`config.mk`:
```
export PLATFORM = ihp-sg13g2
export DESIGN_NAME = pipe_fifo32_flat
export DESIGN_NICKNAME = d
export VERILOG_FILES = /design/src/rtl/pipe_fifo32_pkg.sv /design/src/rtl/pipe_fifo32_if.sv /design/src/rtl/reg32_en_sync.sv /design/src/rtl/pipe_fifo32.sv /design/src/flat_wrapper.sv
export SDC_FILE = /design/constraint.sdc
export NUM_CORES = 1
export LEC_CHECK = 0
export ABC_CLOCK_PERIOD_IN_PS = 1500
export BUFFER_PORTS_ARGS = -buffer_cell sg13g2_buf_2
export CAP_MARGIN = 20
export CORE_MARGIN = 24
export CORE_UTILIZATION = 55
export DETAILED_ROUTE_END_ITERATION = 10
export HOLD_SLACK_MARGIN = 0.03
export PLACE_DENSITY = 0.77
export SETUP_SLACK_MARGIN = 0.5
export SLEW_MARGIN = 30
export SYNTH_ARGS = -nofsm -noshare
export SYNTH_HDL_FRONTEND = slang
export SYNTH_SLANG_ARGS = --single-unit
```
`constraint.sdc`:
```
create_clock -name clk -period 1.5 [get_ports clk]
set_input_delay 0.075 -clock clk [delete_from_list [all_inputs] [get_ports clk]]
set_output_delay 0.075 -clock clk [all_outputs]
set_load 0.02 [all_outputs]
```
`src/rtl/pipe_fifo32_pkg.sv`:
```
// Shared defaults and width/pointer helpers for the pipe_fifo32 pipeline FIFO.
package pipe_fifo32_pkg;

    localparam int FIFO_DEPTH_DEFAULT = 4;
    localparam int FIFO_WIDTH_DEFAULT = 32;

    function automatic int ptr_width(input int depth);
        return $clog2(depth);
    endfunction

    // One extra bit so a full FIFO (count == depth) is representable.
    function automatic int count_width(input int depth);
        return $clog2(depth) + 1;
    endfunction

    function automatic int ptr_inc(input int ptr, input int depth);
        return (ptr == depth - 1) ? 0 : ptr + 1;
    endfunction

endpackage

```
`src/rtl/pipe_fifo32_if.sv`:
```
// Producer/consumer handshake bundle for pipe_fifo32; slave is the FIFO side.
interface pipe_fifo32_if
    import pipe_fifo32_pkg::*;
#(
    parameter int WIDTH = FIFO_WIDTH_DEFAULT,
    parameter int DEPTH = FIFO_DEPTH_DEFAULT
) ();

    logic                          flush;
    logic                          in_valid;
    logic [WIDTH-1:0]              in_data;
    logic                          in_ready;
    logic                          out_valid;
    logic [WIDTH-1:0]              out_data;
    logic                          out_ready;
    logic [count_width(DEPTH)-1:0] count;

    modport slave (
        input  flush, in_valid, in_data, out_ready,
        output in_ready, out_valid, out_data, count
    );

    modport master (
        output flush, in_valid, in_data, out_ready,
        input  in_ready, out_valid, out_data, count
    );

endinterface

```
`src/rtl/reg32_en_sync.sv`:
```
// W-bit register with synchronous clear and write enable; clear wins over enable.
module reg32_en_sync #(
    parameter int W = 32
) (
    input  logic         clk,
    input  logic         srst,
    input  logic         en,
    input  logic [W-1:0] d,
    output logic [W-1:0] q
);

    always_ff @(posedge clk) begin
        if (srst) begin
            q <= '0;
        end else if (en) begin
            q <= d;
        end
    end

endmodule

```
`src/rtl/pipe_fifo32.sv`:
```
// Register-based synchronous FIFO between pipeline stages, with flush for redirects.
module pipe_fifo32
    import pipe_fifo32_pkg::*;
#(
    parameter int WIDTH = FIFO_WIDTH_DEFAULT,
    parameter int DEPTH = FIFO_DEPTH_DEFAULT
) (
    input  logic           clk,
    input  logic           reset,
    pipe_fifo32_if.slave   bus
);

    localparam int PTR_W = ptr_width(DEPTH);
    localparam int CNT_W = count_width(DEPTH);

    logic             clear;
    logic             push;
    logic             pop;
    logic             full;
    logic             empty;
    logic [PTR_W-1:0] wr_ptr_reg;
    logic [PTR_W-1:0] wr_ptr_next;
    logic [PTR_W-1:0] rd_ptr_reg;
    logic [PTR_W-1:0] rd_ptr_next;
    logic [CNT_W-1:0] count_reg;
    logic [CNT_W-1:0] count_next;
    logic [WIDTH-1:0] mem_reg [DEPTH];
    logic [WIDTH-1:0] rd_chain [DEPTH+1];

    // Status is decoded from registered count only, so no input reaches an output.
    assign full  = (count_reg == CNT_W'(DEPTH));
    assign empty = (count_reg == '0);
    assign clear = reset | bus.flush;
    assign push  = bus.in_valid & ~full;
    assign pop   = bus.out_ready & ~empty;

    assign wr_ptr_next = PTR_W'(ptr_inc(int'(wr_ptr_reg), DEPTH));
    assign rd_ptr_next = PTR_W'(ptr_inc(int'(rd_ptr_reg), DEPTH));
    assign count_next  = push ? count_reg + CNT_W'(1) : count_reg - CNT_W'(1);

    reg32_en_sync #(.W(PTR_W)) u_wr_ptr (
        .clk(clk), .srst(clear), .en(push), .d(wr_ptr_next), .q(wr_ptr_reg)
    );

    reg32_en_sync #(.W(PTR_W)) u_rd_ptr (
        .clk(clk), .srst(clear), .en(pop), .d(rd_ptr_next), .q(rd_ptr_reg)
    );

    // Simultaneous push and pop leave the count unchanged.
    reg32_en_sync #(.W(CNT_W)) u_count (
        .clk(clk), .srst(clear), .en(push ^ pop), .d(count_next), .q(count_reg)
    );

    assign rd_chain[0] = '0;

    generate
        for (genvar gi = 0; gi < DEPTH; gi++) begin : g_entry
            logic wr_en;
            logic rd_sel;

            // A flush/reset cycle must not write storage, hence the ~clear term.
            assign wr_en  = push & ~clear & (wr_ptr_reg == PTR_W'(gi));
            assign rd_sel = (rd_ptr_reg == PTR_W'(gi));

            reg32_en_sync #(.W(WIDTH)) u_mem (
                .clk(clk), .srst(1'b0), .en(wr_en), .d(bus.in_data), .q(mem_reg[gi])
            );

            assign rd_chain[gi+1] = rd_chain[gi] | (mem_reg[gi] & {WIDTH{rd_sel}});
        end
    endgenerate

    assign bus.in_ready  = ~full;
    assign bus.out_valid = ~empty;
    assign bus.out_data  = rd_chain[DEPTH];
    assign bus.count     = count_reg;

endmodule

```
`src/flat_wrapper.sv`:
```
// flat-port wrapper written by rule: the top's interface ports become plain ports
module pipe_fifo32_flat import pipe_fifo32_pkg::*;
#(
    parameter int WIDTH = FIFO_WIDTH_DEFAULT,
    parameter int DEPTH = FIFO_DEPTH_DEFAULT
)
  (clk, reset, bus_flush, bus_in_valid, bus_in_data, bus_out_ready, bus_in_ready, bus_out_valid, bus_out_data, bus_count);
  pipe_fifo32_if #(.WIDTH(WIDTH), .DEPTH(DEPTH)) bus_i ();
  input  logic clk;
  input  logic reset;
  input wire logic [$bits(bus_i.flush)-1:0] bus_flush;
  input wire logic [$bits(bus_i.in_valid)-1:0] bus_in_valid;
  input wire logic [$bits(bus_i.in_data)-1:0] bus_in_data;
  input wire logic [$bits(bus_i.out_ready)-1:0] bus_out_ready;
  output wire logic [$bits(bus_i.in_ready)-1:0] bus_in_ready;
  output wire logic [$bits(bus_i.out_valid)-1:0] bus_out_valid;
  output wire logic [$bits(bus_i.out_data)-1:0] bus_out_data;
  output wire logic [$bits(bus_i.count)-1:0] bus_count;
  assign bus_i.flush = bus_flush;
  assign bus_i.in_valid = bus_in_valid;
  assign bus_i.in_data = bus_in_data;
  assign bus_i.out_ready = bus_out_ready;
  assign bus_in_ready = bus_i.in_ready;
  assign bus_out_valid = bus_i.out_valid;
  assign bus_out_data = bus_i.out_data;
  assign bus_count = bus_i.count;
  pipe_fifo32 #(.WIDTH(WIDTH), .DEPTH(DEPTH)) u_core (.clk(clk), .reset(reset), .bus(bus_i));
endmodule
```
== Word level (Yosys, flattened, before mapping) ==
Cells that the tools add are included.

* Input bits: 37
* Logic and storage cells: 45
* Register bits after elaboration: 135

* Add/sub/neg operators: 4
* Bitwise logic cells: 19
* Muxes and demuxes: 3
* Reduce and logical (&&, ||, !) cells: 3
* Eq/ne operators: 9

{| class="wikitable"
|+ Operators with widths
! kind !! count
|-
| AND 32 bit || 4
|-
| OR 32 bit || 3
|-
| equality test 2 x 1 -> 1 bit, second input constant || 4
|-
| equality test 2 bit, second input constant || 4
|-
| AND 1 bit || 7
|-
| adder 2 x 1 -> 2 bit, second input constant || 2
|-
| logical NOT 2 bit || 2
|-
| two-way mux 2 bit || 2
|-
| adder 3 x 1 -> 3 bit, second input constant || 1
|-
| equality test 3 bit, second input constant || 1
|-
| logical NOT 3 bit || 1
|-
| two-way mux 3 bit || 1
|-
| inverter 1 bit || 3
|-
| subtractor 3 x 1 -> 3 bit, second input constant || 1
|-
| OR 1 bit || 1
|-
| bitwise XOR 1 bit || 1
|}

== Depth between registers and ports, before layout ==
Gate-level depths: netlist of run 1.

* Word-level depth: 5
* Gate-level depth with buffers: 7
* Mapped depth without buffers: 4

== Hierarchy ==
Synthesis of run 1 repeated with hierarchy kept, for this count alone.

* Cells, all modules: 662
* Area, all modules: 13493.7 µm²

{| class="wikitable"
|+ Modules (own cells, without submodules)
! module !! area an instance (µm²) !! times used !! cells each
|-
| reg32_en_sync at u_core.g_entry[0].u_mem ... || 2834.1 || 4 || 140
|-
| pipe_fifo32 || 1614.8 || 1 || 71
|-
| reg32_en_sync at u_core.u_rd_ptr ... || 156.0 || 2 || 9
|-
| reg32_en_sync at u_core.u_count || 230.4 || 1 || 13
|}

== Worst setup path after synthesis of run 1 ==
OpenSTA, ideal clock, no wires.

* Kind: register to register
* Start: reg u_core.u_count.q[0]
* End: reg u_core.g_entry[2].u_mem.q[0]
* Library setup time: 122 ps
* Data arrival time: 1033 ps
* Path buffers: 3
* Slack: 345 ps
* Period minus slack after synthesis: 1155 ps
* Stages on the path, launching flop included: 8
* Path through: dfrbpq_1 -> buf_16 -> nor2_2 -> a21oi_2 -> and4_1 -> buf_8 -> buf_16 -> mux2_1

* Longest elaborated chain between the ends: 5

{| class="wikitable"
|+ RTL lines
! what !! RTL line !! source
|-
| start: declaration || reg32_en_sync.sv:9 || <nowiki>output logic [W-1:0] q</nowiki>
|-
| start signal: assignment || reg32_en_sync.sv:14 || <nowiki>q <= '0;</nowiki>
|-
| start signal: assignment || reg32_en_sync.sv:16 || <nowiki>q <= d;</nowiki>
|-
| equality test 3 bit || pipe_fifo32.sv:31 || <nowiki>assign full = (count_reg == CNT_W'(DEPTH));</nowiki>
|-
| inverter 1 bit || pipe_fifo32.sv:34 || <nowiki>assign push = bus.in_valid & ~full;</nowiki>
|-
| AND 1 bit || pipe_fifo32.sv:34 ||
|-
| AND 1 bit (2 in series) || pipe_fifo32.sv:62 || <nowiki>assign wr_en = push & ~clear & (wr_ptr_reg == PTR_W'(gi));</nowiki>
|-
| end signal: assignment || reg32_en_sync.sv:14 ||
|-
| end signal: assignment || reg32_en_sync.sv:16 ||
|-
| end: declaration || reg32_en_sync.sv:9 ||
|}

Every way passes these cells.
A chain may end at the register's enable or synchronous reset.

== Final worst setup path of run 1 ==
* Start: reg u_core.u_count.q[1]
* End: reg u_core.u_wr_ptr.q[0]

* Longest elaborated chain between the ends: 3

{| class="wikitable"
|+ RTL lines
! what !! RTL line
|-
| equality test 3 bit || pipe_fifo32.sv:31
|-
| inverter 1 bit || pipe_fifo32.sv:34
|-
| AND 1 bit || pipe_fifo32.sv:34
|-
| end signal: assignment || reg32_en_sync.sv:14
|-
| end signal: assignment || reg32_en_sync.sv:16
|-
| end: declaration || reg32_en_sync.sv:9
|}

Every way passes these cells.

==> flow_summary.toml, run 1 <==
[placed_design]
place_congestion = 0.502
dpl.hpwl_um = 13600
dp.cells = 581
portBuffers = 73

[critical_path]
worstPathArrival_ns = 1.46
r2r_end = "u_core.u_wr_ptr.q[0]"
cp_max_fo = 3
required_ns = 1.72
r2r_slack_ns = 0.27
reg2reg_from = "u_core.u_count.q[1]"
ff2ff_path_depth = 11
cp-end-kind = "flop"
start_kind = "flop"
cp-startpoint = "u_core.u_count.q[1]"
criticalPathCategory = "flop to flop"
crit_end = "u_core.u_wr_ptr.q[0]"

[synthesis]
synth.yosys.warnings = 1
synth_commonest_cells = "135 x dfrbpq_1, 126 x mux2_1, 32 x mux4_1"
synthTopCellsByArea = "dfrbpq_1 59%, mux2_1 20%, mux4_1 11%"
synth-seq-cells = 135
syn_area_um2 = 11200
synth_top_cell_area_share_pct = 58.9
synthFlopType = "dfrbpq_1"
synth_cell_types = 29
yosysMostFrequentCell = "dfrbpq_1"
yosys.area.top_type = "dfrbpq_1"
avgSynthCellArea_um2 = 30.5
synth-seq-area-share_pct = 58.9
synthCells = 368

[sta]
clock_skew_ns = 0.00575
slew_headroom_pct = 92.3
finalSetupViolCount = 0
rsz0062_at_grt = "yes"
hold_viol = 0
setup_tns_ns = 0
drv_fanout = 1
period_share_pct = 82.3
min_period_ns = 1.23
tightest_slew_ns = 0.192
slew_viol_final = 0
fmax_mhz = 810

[status]
status = "finished with violations"
violations = "fanout limit"

[floorplanning]
well_tap_count = 0
die_h_um = 191
core.rowCount = 37
ios = 74
core_area_um2 = 19900
design.die.area_um2 = 36400
die_x_um = 191
start_util_pct = 56.3

[power]
power.density_nw_per_um2 = 677
power.switching_mw = 1.85
pwr-share-clk_pct = 40.1
fin_total_pwr_mw = 11.1
ir_drop_mv = 5.17
p_leak_nw = 416
p_comb_share_pct = 9.3
pwr-share-seq_pct = 50.6
p_int_mw = 9.23
swShare_pct = 16.7

[drt]
vias = 4071
postRouteAntennaNets = 0
viasPerCell = 5.57
routed_wl_um = 22200
post_drt_wl_per_cell_um = 30.3
dr.pass1.iters = 4
first_iter_violations = 216
remaining_drc_errors = 0

[worst_hold_path]
hold_class = "input port to flop"
hold_path_depth = 3

[run]
maxCapViolCount = 0

[clock_network]
cts_tree = "built"
cts_root_buf = "buf_8"
cts-htree-levels = 5
clockBufferDepth = 3
cts_sinks = 135
insertion_delay_ns = 0.36
path_clk_slew_ns = 0.02
cts_made_buffers = 49

[layout]
diodes = 0
nNetsFinal = 763
layout.cells.non_filler = 731
syn_to_final_growth_pct = 45.9
finalCoreUtilization_pct = 82.1
final_layout_size_suffix_gt1_share_pct = 28.2

[grt]
grt_antenna_before_repair = 0
grt_max_degree = 17
grt-ovfl-total = 0
track_usage_pct = 7.43
grt_pass1_vias = 4367
grt_pass1_wl_um = 31000
logic make-up after synthesis:
kind of cell	synth area share [%]
AO/OA/AOI/OAI	0.679
XOR/XNOR	0.776
buffers and inverters	5.64
flip-flops	58.9
multiplexers	31.6
other	0.0647
AND/OR/NAND/NOR	2.30
flip-flops by register name, indices dropped and copies added (netlist names):
signal,flops
u_core.g_entry.u_mem.q,128
u_core.u_count.q,3
u_core.u_rd_ptr.q,2
u_core.u_wr_ptr.q,2
metrics by stage:
step                      hold slack [ns]  cell area [um2]  setup slack (ns)
after floorplan                     0.204            12300             0.427
after global placement              0.291            12600             0.298
after detailed placement            0.295            12600             0.255
after CTS                          0.0384            15500             0.274
after global routing               0.0593            16400             0.156
final                              0.0661            16400             0.266
worst min-delay path by stage:
stage	startpoint	to	slack, ns
finish	bus_flush	u_core.u_rd_ptr.q[1]	0.07
global route	bus_flush	u_core.u_rd_ptr.q[1]	0.06
CTS	bus_flush	u_core.u_rd_ptr.q[0]	0.04
detailed placement	bus_in_data[6]	u_core.g_entry[3].u_mem.q[6]	0.30
global placement	bus_in_data[21]	u_core.g_entry[2].u_mem.q[21]	0.29
floorplan	bus_in_data[0]	u_core.g_entry[2].u_mem.q[0]	0.20
worst max-delay path: stages (launching register included):
cell,delay [ns]
dfrbpq_2,0.19
nor2_2,0.11
a21oi_2,0.09
buf_1,0.09
buf_1,0.08
buf_1,0.06
buf_1,0.07
buf_1,0.08
buf_1,0.07
buf_1,0.07
xnor2_1,0.10
nor2_1,0.09
cell usage in the layout, fill, tap and decap left out, types with 4 or more instances in the layout:
cell and instances:
tiehi 135, buf_16 33, mux2_1 126, buf_2 80, xor2_1 4, a21oi_1 4
dfrbpq_2 6, mux4_1 32, nand2_1 4, buf_8 73, dfrbpq_1 129, buf_1 28
inv_1 9, nor2_1 9, dlygate4sd3_1 34
what timing repair did:
item,4_1_cts,5_1_grt
pin swaps,5,9
setup buffers,34,26
resized for setup,81,67
setup endpoints to repair,152,165
endpoints found under the hold margin,131,0
gates cloned,0,0
hold buffers,34,0
power groups by stage:
stage                     clock network (mW)  registers [mW]  logic, mW
after floorplan                            0            5.57      0.600
final                                   4.44            5.61       1.03
after global placement                     0            5.61      0.834
after global routing                    4.66            5.64       1.11
after CTS                               4.46            5.59      0.948
after detailed placement                   0            5.63      0.851
area by class of cell:
cell class	instances	area (um2)
Sequential cell	135	6620
Multi-Input combinational cell	201	3970
Fill cell	581	3570
Timing Repair Buffer	202	3240
Clock buffer	49	1500
Tie cell	135	980
Clock inverter	7	38.1
Inverter	2	10.9
layer usage:
metal   GRT usage [%]  wire [um]
Metal5              0          0
Metal4         0.0982        711
Metal3           11.7       9000
Metal2           18.7      12500
No activity file was read; power rests on OpenSTA's default activity.
==> run 2, diff against run 1 <==
--- a/config.mk
+++ b/config.mk
@@ -5,7 +5,7 @@
 export SDC_FILE = /design/constraint.sdc
 export NUM_CORES = 1
 export LEC_CHECK = 0
-export ABC_CLOCK_PERIOD_IN_PS = 1500
+export ABC_CLOCK_PERIOD_IN_PS = 1200
 export BUFFER_PORTS_ARGS = -buffer_cell sg13g2_buf_2
 export CAP_MARGIN = 20
 export CORE_MARGIN = 24
==> constraint.sdc (replaced) <==
create_clock -name clk -period 1.2 [get_ports clk]
set_input_delay 0.06 -clock clk [delete_from_list [all_inputs] [get_ports clk]]
set_output_delay 0.06 -clock clk [all_outputs]
set_load 0.02 [all_outputs]
==> run 2 against run 1 <==
The flow finishes with violations (fanout limit, setup timing). Cell area is 3.8% higher. Count of clock-buffer cells in the layout unchanged. Critical path type is now flop to output pin. Flip-flop and latch count unchanged. Global-route usage grew 0.94 points. Power rose by 27%. Wire length rose by 15%.
==> flow_summary.toml, run 2 (synthesis results as in run 1) <==
[floorplanning]
core_area_um2 = 19900
ios = 74
die_x_um = 191
core.rowCount = 37
well_tap_count = 0
die_h_um = 191
design.die.area_um2 = 36400
start_util_pct = 56.3

[critical_path]
max_stage_delay_ns = 0.24
worstPathArrival_ns = 1.15
cp_max_fo = 8
crit_path_frequent_cell = "buf_8"
cp-end-kind = "output pin"
required_ns = 1.14
start_kind = "flop"
slowest_stage = "dfrbpq_2"
path_cells = "buf_8, buf_8, buf_16, mux4_1, buf_8"
criticalPathCategory = "flop to output pin"

[sta]
min_period_ns = 1.21
hold_viol = 0
period_share_pct = 101
rsz0062_at_grt = "yes"
fmax_mhz = 829
finalSetupViolCount = 1
slew_headroom_pct = 92.3
setup_ws_ns = -0.00605
slew_viol_final = 0
tightest_slew_ns = 0.193
drv_fanout = 1
setup_tns_ns = -0.00605
clock_skew_ns = 0.00494

[grt]
grt_pass1_vias = 4647
grt_max_degree = 17
track_usage_pct = 8.38
grt_antenna_before_repair = 0
grt-ovfl-total = 0
grt_pass1_wl_um = 34200

[clock_network]
insertion_delay_ns = 0.37
cts_made_buffers = 49
cts_root_buf = "buf_8"
clockBufferDepth = 3
path_clk_slew_ns = 0.03
cts_sinks = 135
cts_tree = "built"
cts-htree-levels = 5

[power]
fin_total_pwr_mw = 14.1
power.density_nw_per_um2 = 830
ir_drop_mv = 17.1
p_leak_nw = 405

[layout]
regMostFlops = "u_core.g_entry.u_mem.q"
largest_reg_flops = 128
multiInputGateArea_um2 = 4020
layout.cells.non_filler = 723
syn_to_final_growth_pct = 51.5
fin_area_um2 = 17000
seqCellArea_um2 = 6620
fill_cells = 516
finalCoreUtilization_pct = 85.2
final_layout_size_suffix_gt1_share_pct = 31.1
mostFrequentLayoutCells = "135 x tiehi, 129 x dfrbpq_1, 126 x mux2_1"
nNetsFinal = 755
reg_top3 = "u_core.g_entry.u_mem.q: 128 flops, u_core.u_count.q: 3 flops"
diodes = 0
mostFrequentLayoutCell = "tiehi"

[placed_design]
portBuffers = 73
dp.cells = 587
dpl.hpwl_um = 14100
place_congestion = 0.505
placed_area_um2 = 12700

[status]
status = "finished with violations"
violations = "fanout limit, setup timing"

[drt]
post_drt_wl_per_cell_um = 35.4
remaining_drc_errors = 0
route.metal3.wl_um = 9810
viasPerCell = 5.96
dr.pass1.iters = 5
first_iter_violations = 275
postRouteAntennaNets = 0
vias = 4311
routed_wl_um = 25600
wl_metal2_um = 14900
metal4_length_um = 838

[worst_hold_path]
hold_class = "input port to flop"

[run]
maxCapViolCount = 0
==> run 2: cell count changes in the layout (fill, tap and decap cells not counted), sizes merged <==
| cell | previous run | this run |
|---|---|---|
| dlygate4sd3 | 34 | 33 |
| buf | 217 | 210 |
==> run 2: final cells by class <==
type	instances	share of cell area, %
multi-input cells	201	23.7
repair buffers	194	22.4
clock buffers	49	8.85
flip-flops and latches	135	39.0
clock inverters	7	0.224
tie cells	135	5.76
inverters	2	0.0640
==> run 2: timing repair <==
item,4_1_cts,5_1_grt
hold buffers,33,0
endpoints found under the hold margin,133,0
cloned,0,0
setup buffers,34,13
pin swaps,6,13
gates resized for setup,125,62
setup endpoints to repair,170,172
==> run 2: per-stage QoR <==
| stage | setup WS, ns | hold slack, ns |
|---|---|---|
| 4_1_cts | 0.00118 | 0.00305 |
| 2_1_floorplan | 0.128 | 0.189 |
| 6_report | -0.00605 | 0.0467 |
| 3_5_place_dp | 0.0279 | 0.281 |
| 3_3_place_gp | 0.0843 | 0.275 |
| 5_1_grt | -0.0769 | 0.0476 |
==> run 2: where the power goes <==
group / switching [mW] / total, mW / internal, mW
Clock: 1.70 / 5.67 / 3.96
Combinational: 0.570 / 1.43 / 0.856
Sequential: 0.218 / 7.02 / 6.80
Total: 2.49 / 14.1 / 11.6
==> run 2: per-layer routing <==
layer   part of all wire (%)  global-route usage [%]  vias up
Metal3                    38                    12.1       99
Metal4                   3.3                   0.393        0
Metal1                     -                       -     2074
Metal2                    58                    22.2     2138
Metal5                     0                       0        -
==> run 2: path summary, 6_finish.rpt <==
kind | cells past startpoint | slack (ns) | start | to
worst min-delay path | 5 | 0.05 | bus_in_valid | u_core.u_count.q[1]
worst max-delay path | 5 | -0.006 | u_core.u_rd_ptr.q[0] | bus_out_data[25]
worst min register to register | 1 | 0.32 | u_core.g_entry[2].u_mem.q[17] | u_core.g_entry[2].u_mem.q[17]
worst max register to register | 8 | 0.08 | u_core.u_count.q[0] | u_core.g_entry[0].u_mem.q[19]
==> run 2: worst max-delay path: cells and delay by family, from the launching register on <==
family                 cells  cell delay [ns]
muxes                      1             0.16
DFF                        1             0.24
buffers and inverters      4             0.36
==> run 3, diff against run 2 <==
--- a/config.mk
+++ b/config.mk
@@ -12,9 +12,10 @@
 export CORE_UTILIZATION = 55
 export DETAILED_ROUTE_END_ITERATION = 10
 export HOLD_SLACK_MARGIN = 0.03
-export PLACE_DENSITY = 0.77
+export PLACE_DENSITY = 0.76
 export SETUP_SLACK_MARGIN = 0.5
 export SLEW_MARGIN = 30
 export SYNTH_ARGS = -nofsm -noshare
 export SYNTH_HDL_FRONTEND = slang
+export SYNTH_HIERARCHICAL = 1
 export SYNTH_SLANG_ARGS = --single-unit
==> run 3 against run 2 <==
The run still ends with fanout limit, setup timing unresolved. Count of clock-buffer cells in the layout up 1. Critical path depth grew 4. Power shrank 9.7%. Cell count is 41% higher. Flip-flop and latch count did not move. Worst setup slack got worse by 0.15 ns. Sequential share of layout area down 5.0 points. Worst hold slack improved by 0.021 ns. First-iteration DRC count is 82% higher. Core utilization fell by 2.8 points. Largest cell class unchanged. Highest routed layer is now Metal5.
==> flow_summary.toml, run 3 <==
[status]
status = "finished with violations"
violations = "fanout limit, setup timing"

[worst_hold_path]
hold_class = "input port to flop"
hold_path_depth = 3
min-delay-start = "bus_flush"
hold_end = "u_core/u_wr_ptr/q[1]"

[layout]
mostFrequentLayoutCells = "135 x tiehi, 130 x dfrbpq_1, 129 x nand2b_1"
final_layout_size_suffix_gt1_share_pct = 46.1
layout.cells.non_filler = 1016
syn_to_final_growth_pct = 44.5
fill_cells = 707
reg_top3 = "u_core/g_entry.u_mem/q: 128 flops, u_core/u_count/q: 3 flops"
seqCellArea_um2 = 6620
diodes = 0
mostFrequentLayoutCell = "tiehi"
nNetsFinal = 1047
fin_area_um2 = 19500
largest_reg_flops = 128
regMostFlops = "u_core/g_entry.u_mem/q"
multiInputGateArea_um2 = 6050

[clock_network]
cts_sinks = 135
cts_tree = "built"
insertion_delay_ns = 0.38
cts-htree-levels = 5
path_clk_slew_ns = 0.03
clockBufferDepth = 3
cts_made_buffers = 49
cts_root_buf = "buf_8"

[grt]
track_usage_pct = 8.96
grt-ovfl-total = 0
grt_pass1_vias = 6052
grt_pass1_wl_um = 43200
grt_antenna_before_repair = 0
grt_max_degree = 33

[drt]
vias = 6196
postRouteAntennaNets = 0
viasPerCell = 6.10
routed_wl_um = 33500
dr.pass1.iters = 4
first_iter_violations = 501
remaining_drc_errors = 0
post_drt_wl_per_cell_um = 32.9

[sta]
setup_tns_ns = -4.43
period_share_pct = 113
hold_viol = 0
rsz0062_at_grt = "yes"
fmax_mhz = 739
slew_viol_final = 0
finalSetupViolCount = 99
drv_fanout = 1
clock_skew_ns = 0.00848
setup_ws_ns = -0.154
tightest_slew_ns = 0.296
slew_headroom_pct = 88.2
min_period_ns = 1.35

[synthesis]
yosys.area.top_type = "dfrbpq_1"
synth-seq-area-share_pct = 49.0
synth-seq-cells = 135
synth.yosys.warnings = 11
synthCells = 662
synth_top_cell_area_share_pct = 49.0
yosysMostFrequentCell = "nand2_1"
synth_commonest_cells = "137 x nand2_1, 135 x dfrbpq_1, 135 x nand2b_1"
synthTopCellsByArea = "dfrbpq_1 49%, a21oi_2 12%, nand2b_1 9.1%"
syn_area_um2 = 13500
synthFlopType = "dfrbpq_1"
avgSynthCellArea_um2 = 20.4
synth_cell_types = 26

[critical_path]
r2r_slack_ns = -0.15
r2r_end = "u_core/g_entry[1].u_mem/q[17]"
reg2reg_from = "u_core/u_count/q[0]"
ff2ff_path_depth = 9
cp_max_fo = 7
worstPathArrival_ns = 1.59
criticalPathCategory = "flop to flop"
cp-startpoint = "u_core/u_count/q[0]"
cp-end-kind = "flop"
required_ns = 1.44
start_kind = "flop"

[power]
power.density_nw_per_um2 = 654
ir_drop_mv = 12.2
p_leak_nw = 500

[floorplanning]
die_h_um = 205
core.rowCount = 40
die_x_um = 205
design.die.area_um2 = 41900
ios = 74
well_tap_count = 0
core_area_um2 = 23700
start_util_pct = 57.0

[placed_design]
dp.cells = 878
dp_slack_ns = -0.0582
placed_area_um2 = 14700
place_congestion = 0.518
portBuffers = 73
dpl.hpwl_um = 18000

[run]
maxCapViolCount = 0
==> run 3: worst max path at each step <==
| stage | to | slack (ns) | cells after the start |
|---|---|---|---|
| after detailed placement | u_core/g_entry[1].u_mem/q[31] | -0.06 | 8 |
| final | u_core/g_entry[1].u_mem/q[17] | -0.15 | 9 |
| after floorplan | u_core/g_entry[3].u_mem/q[22] | -0.05 | 7 |
| after global placement | u_core/g_entry[2].u_mem/q[0] | 0.02 | 8 |
| after CTS | u_core/g_entry[1].u_mem/q[20] | -0.04 | 8 |
| after global routing | u_core/g_entry[1].u_mem/q[17] | -0.21 | 9 |
==> run 3: repair_timing <==
item | 4_1_cts | 5_1_grt
gates resized for setup | 196 | 104
cloned | 0 | 0
pin swaps | 20 | 27
hold buffers | 33 | 0
endpoints found under the setup margin | 172 | 172
endpoints found under the hold margin | 129 | 0
setup buffers | 29 | 19
==> run 3: through the flow <==
step	utilization, %	hold slack (ns)	total power, mW
finish	82.4	0.0679	12.7
detailed placement	61.9	0.268	6.72
floorplan	-	0.159	6.61
global route	82.4	0.0818	13.0
global placement	61.9	0.263	6.71
CTS	78.2	0.0421	12.5
==> run 3: critical path, stage by stage, from the launching register on <==
cell      delay [ns]
dfrbpq_2        0.18
or2_2           0.09
o21ai_1         0.09
buf_8           0.11
nor4_2          0.26
buf_2           0.17
buf_8           0.10
buf_8           0.07
nand2_2         0.06
a21oi_2         0.09
==> run 3: report_power, final <==
group	switching, mW	internal, mW
registers	0.0255	6.17
logic	0.415	0.397
clock network	1.76	3.98
==> run 3: final cells by class <==
class                   instances  share of cell area (%)
inverters                       7                   0.223
flip-flops and latches        135                    34.0
clock buffers                  50                    7.75
tie cells                     139                    5.17
clock inverters                 7                   0.195
multi-input cells             459                    31.0
repair buffers                219                    21.7
==> run 3: logic make-up (layout without fill, tap and decap cells) <==
logic type	Yosys count	count (layout)	share of synthesized area [%]
compound gates	140	140	14.0
xor+xnor	4	4	0.430
buf+inv	60	283	9.79
flops	135	135	49.0
mux	33	33	9.17
other cells	8	139	0.430
simple gates	282	282	17.2
==> run 3: routing by layer <==
| metal | routed length, um | track usage, % | vias to the layer above |
|---|---|---|---|
| Metal1 | - | - | 2933 |
| Metal2 | 19300 | 23.6 | 3035 |
| Metal3 | 12800 | 13.2 | 226 |
| Metal4 | 1380 | 0.231 | 2 |
| Metal5 | 23 | 0 | - |
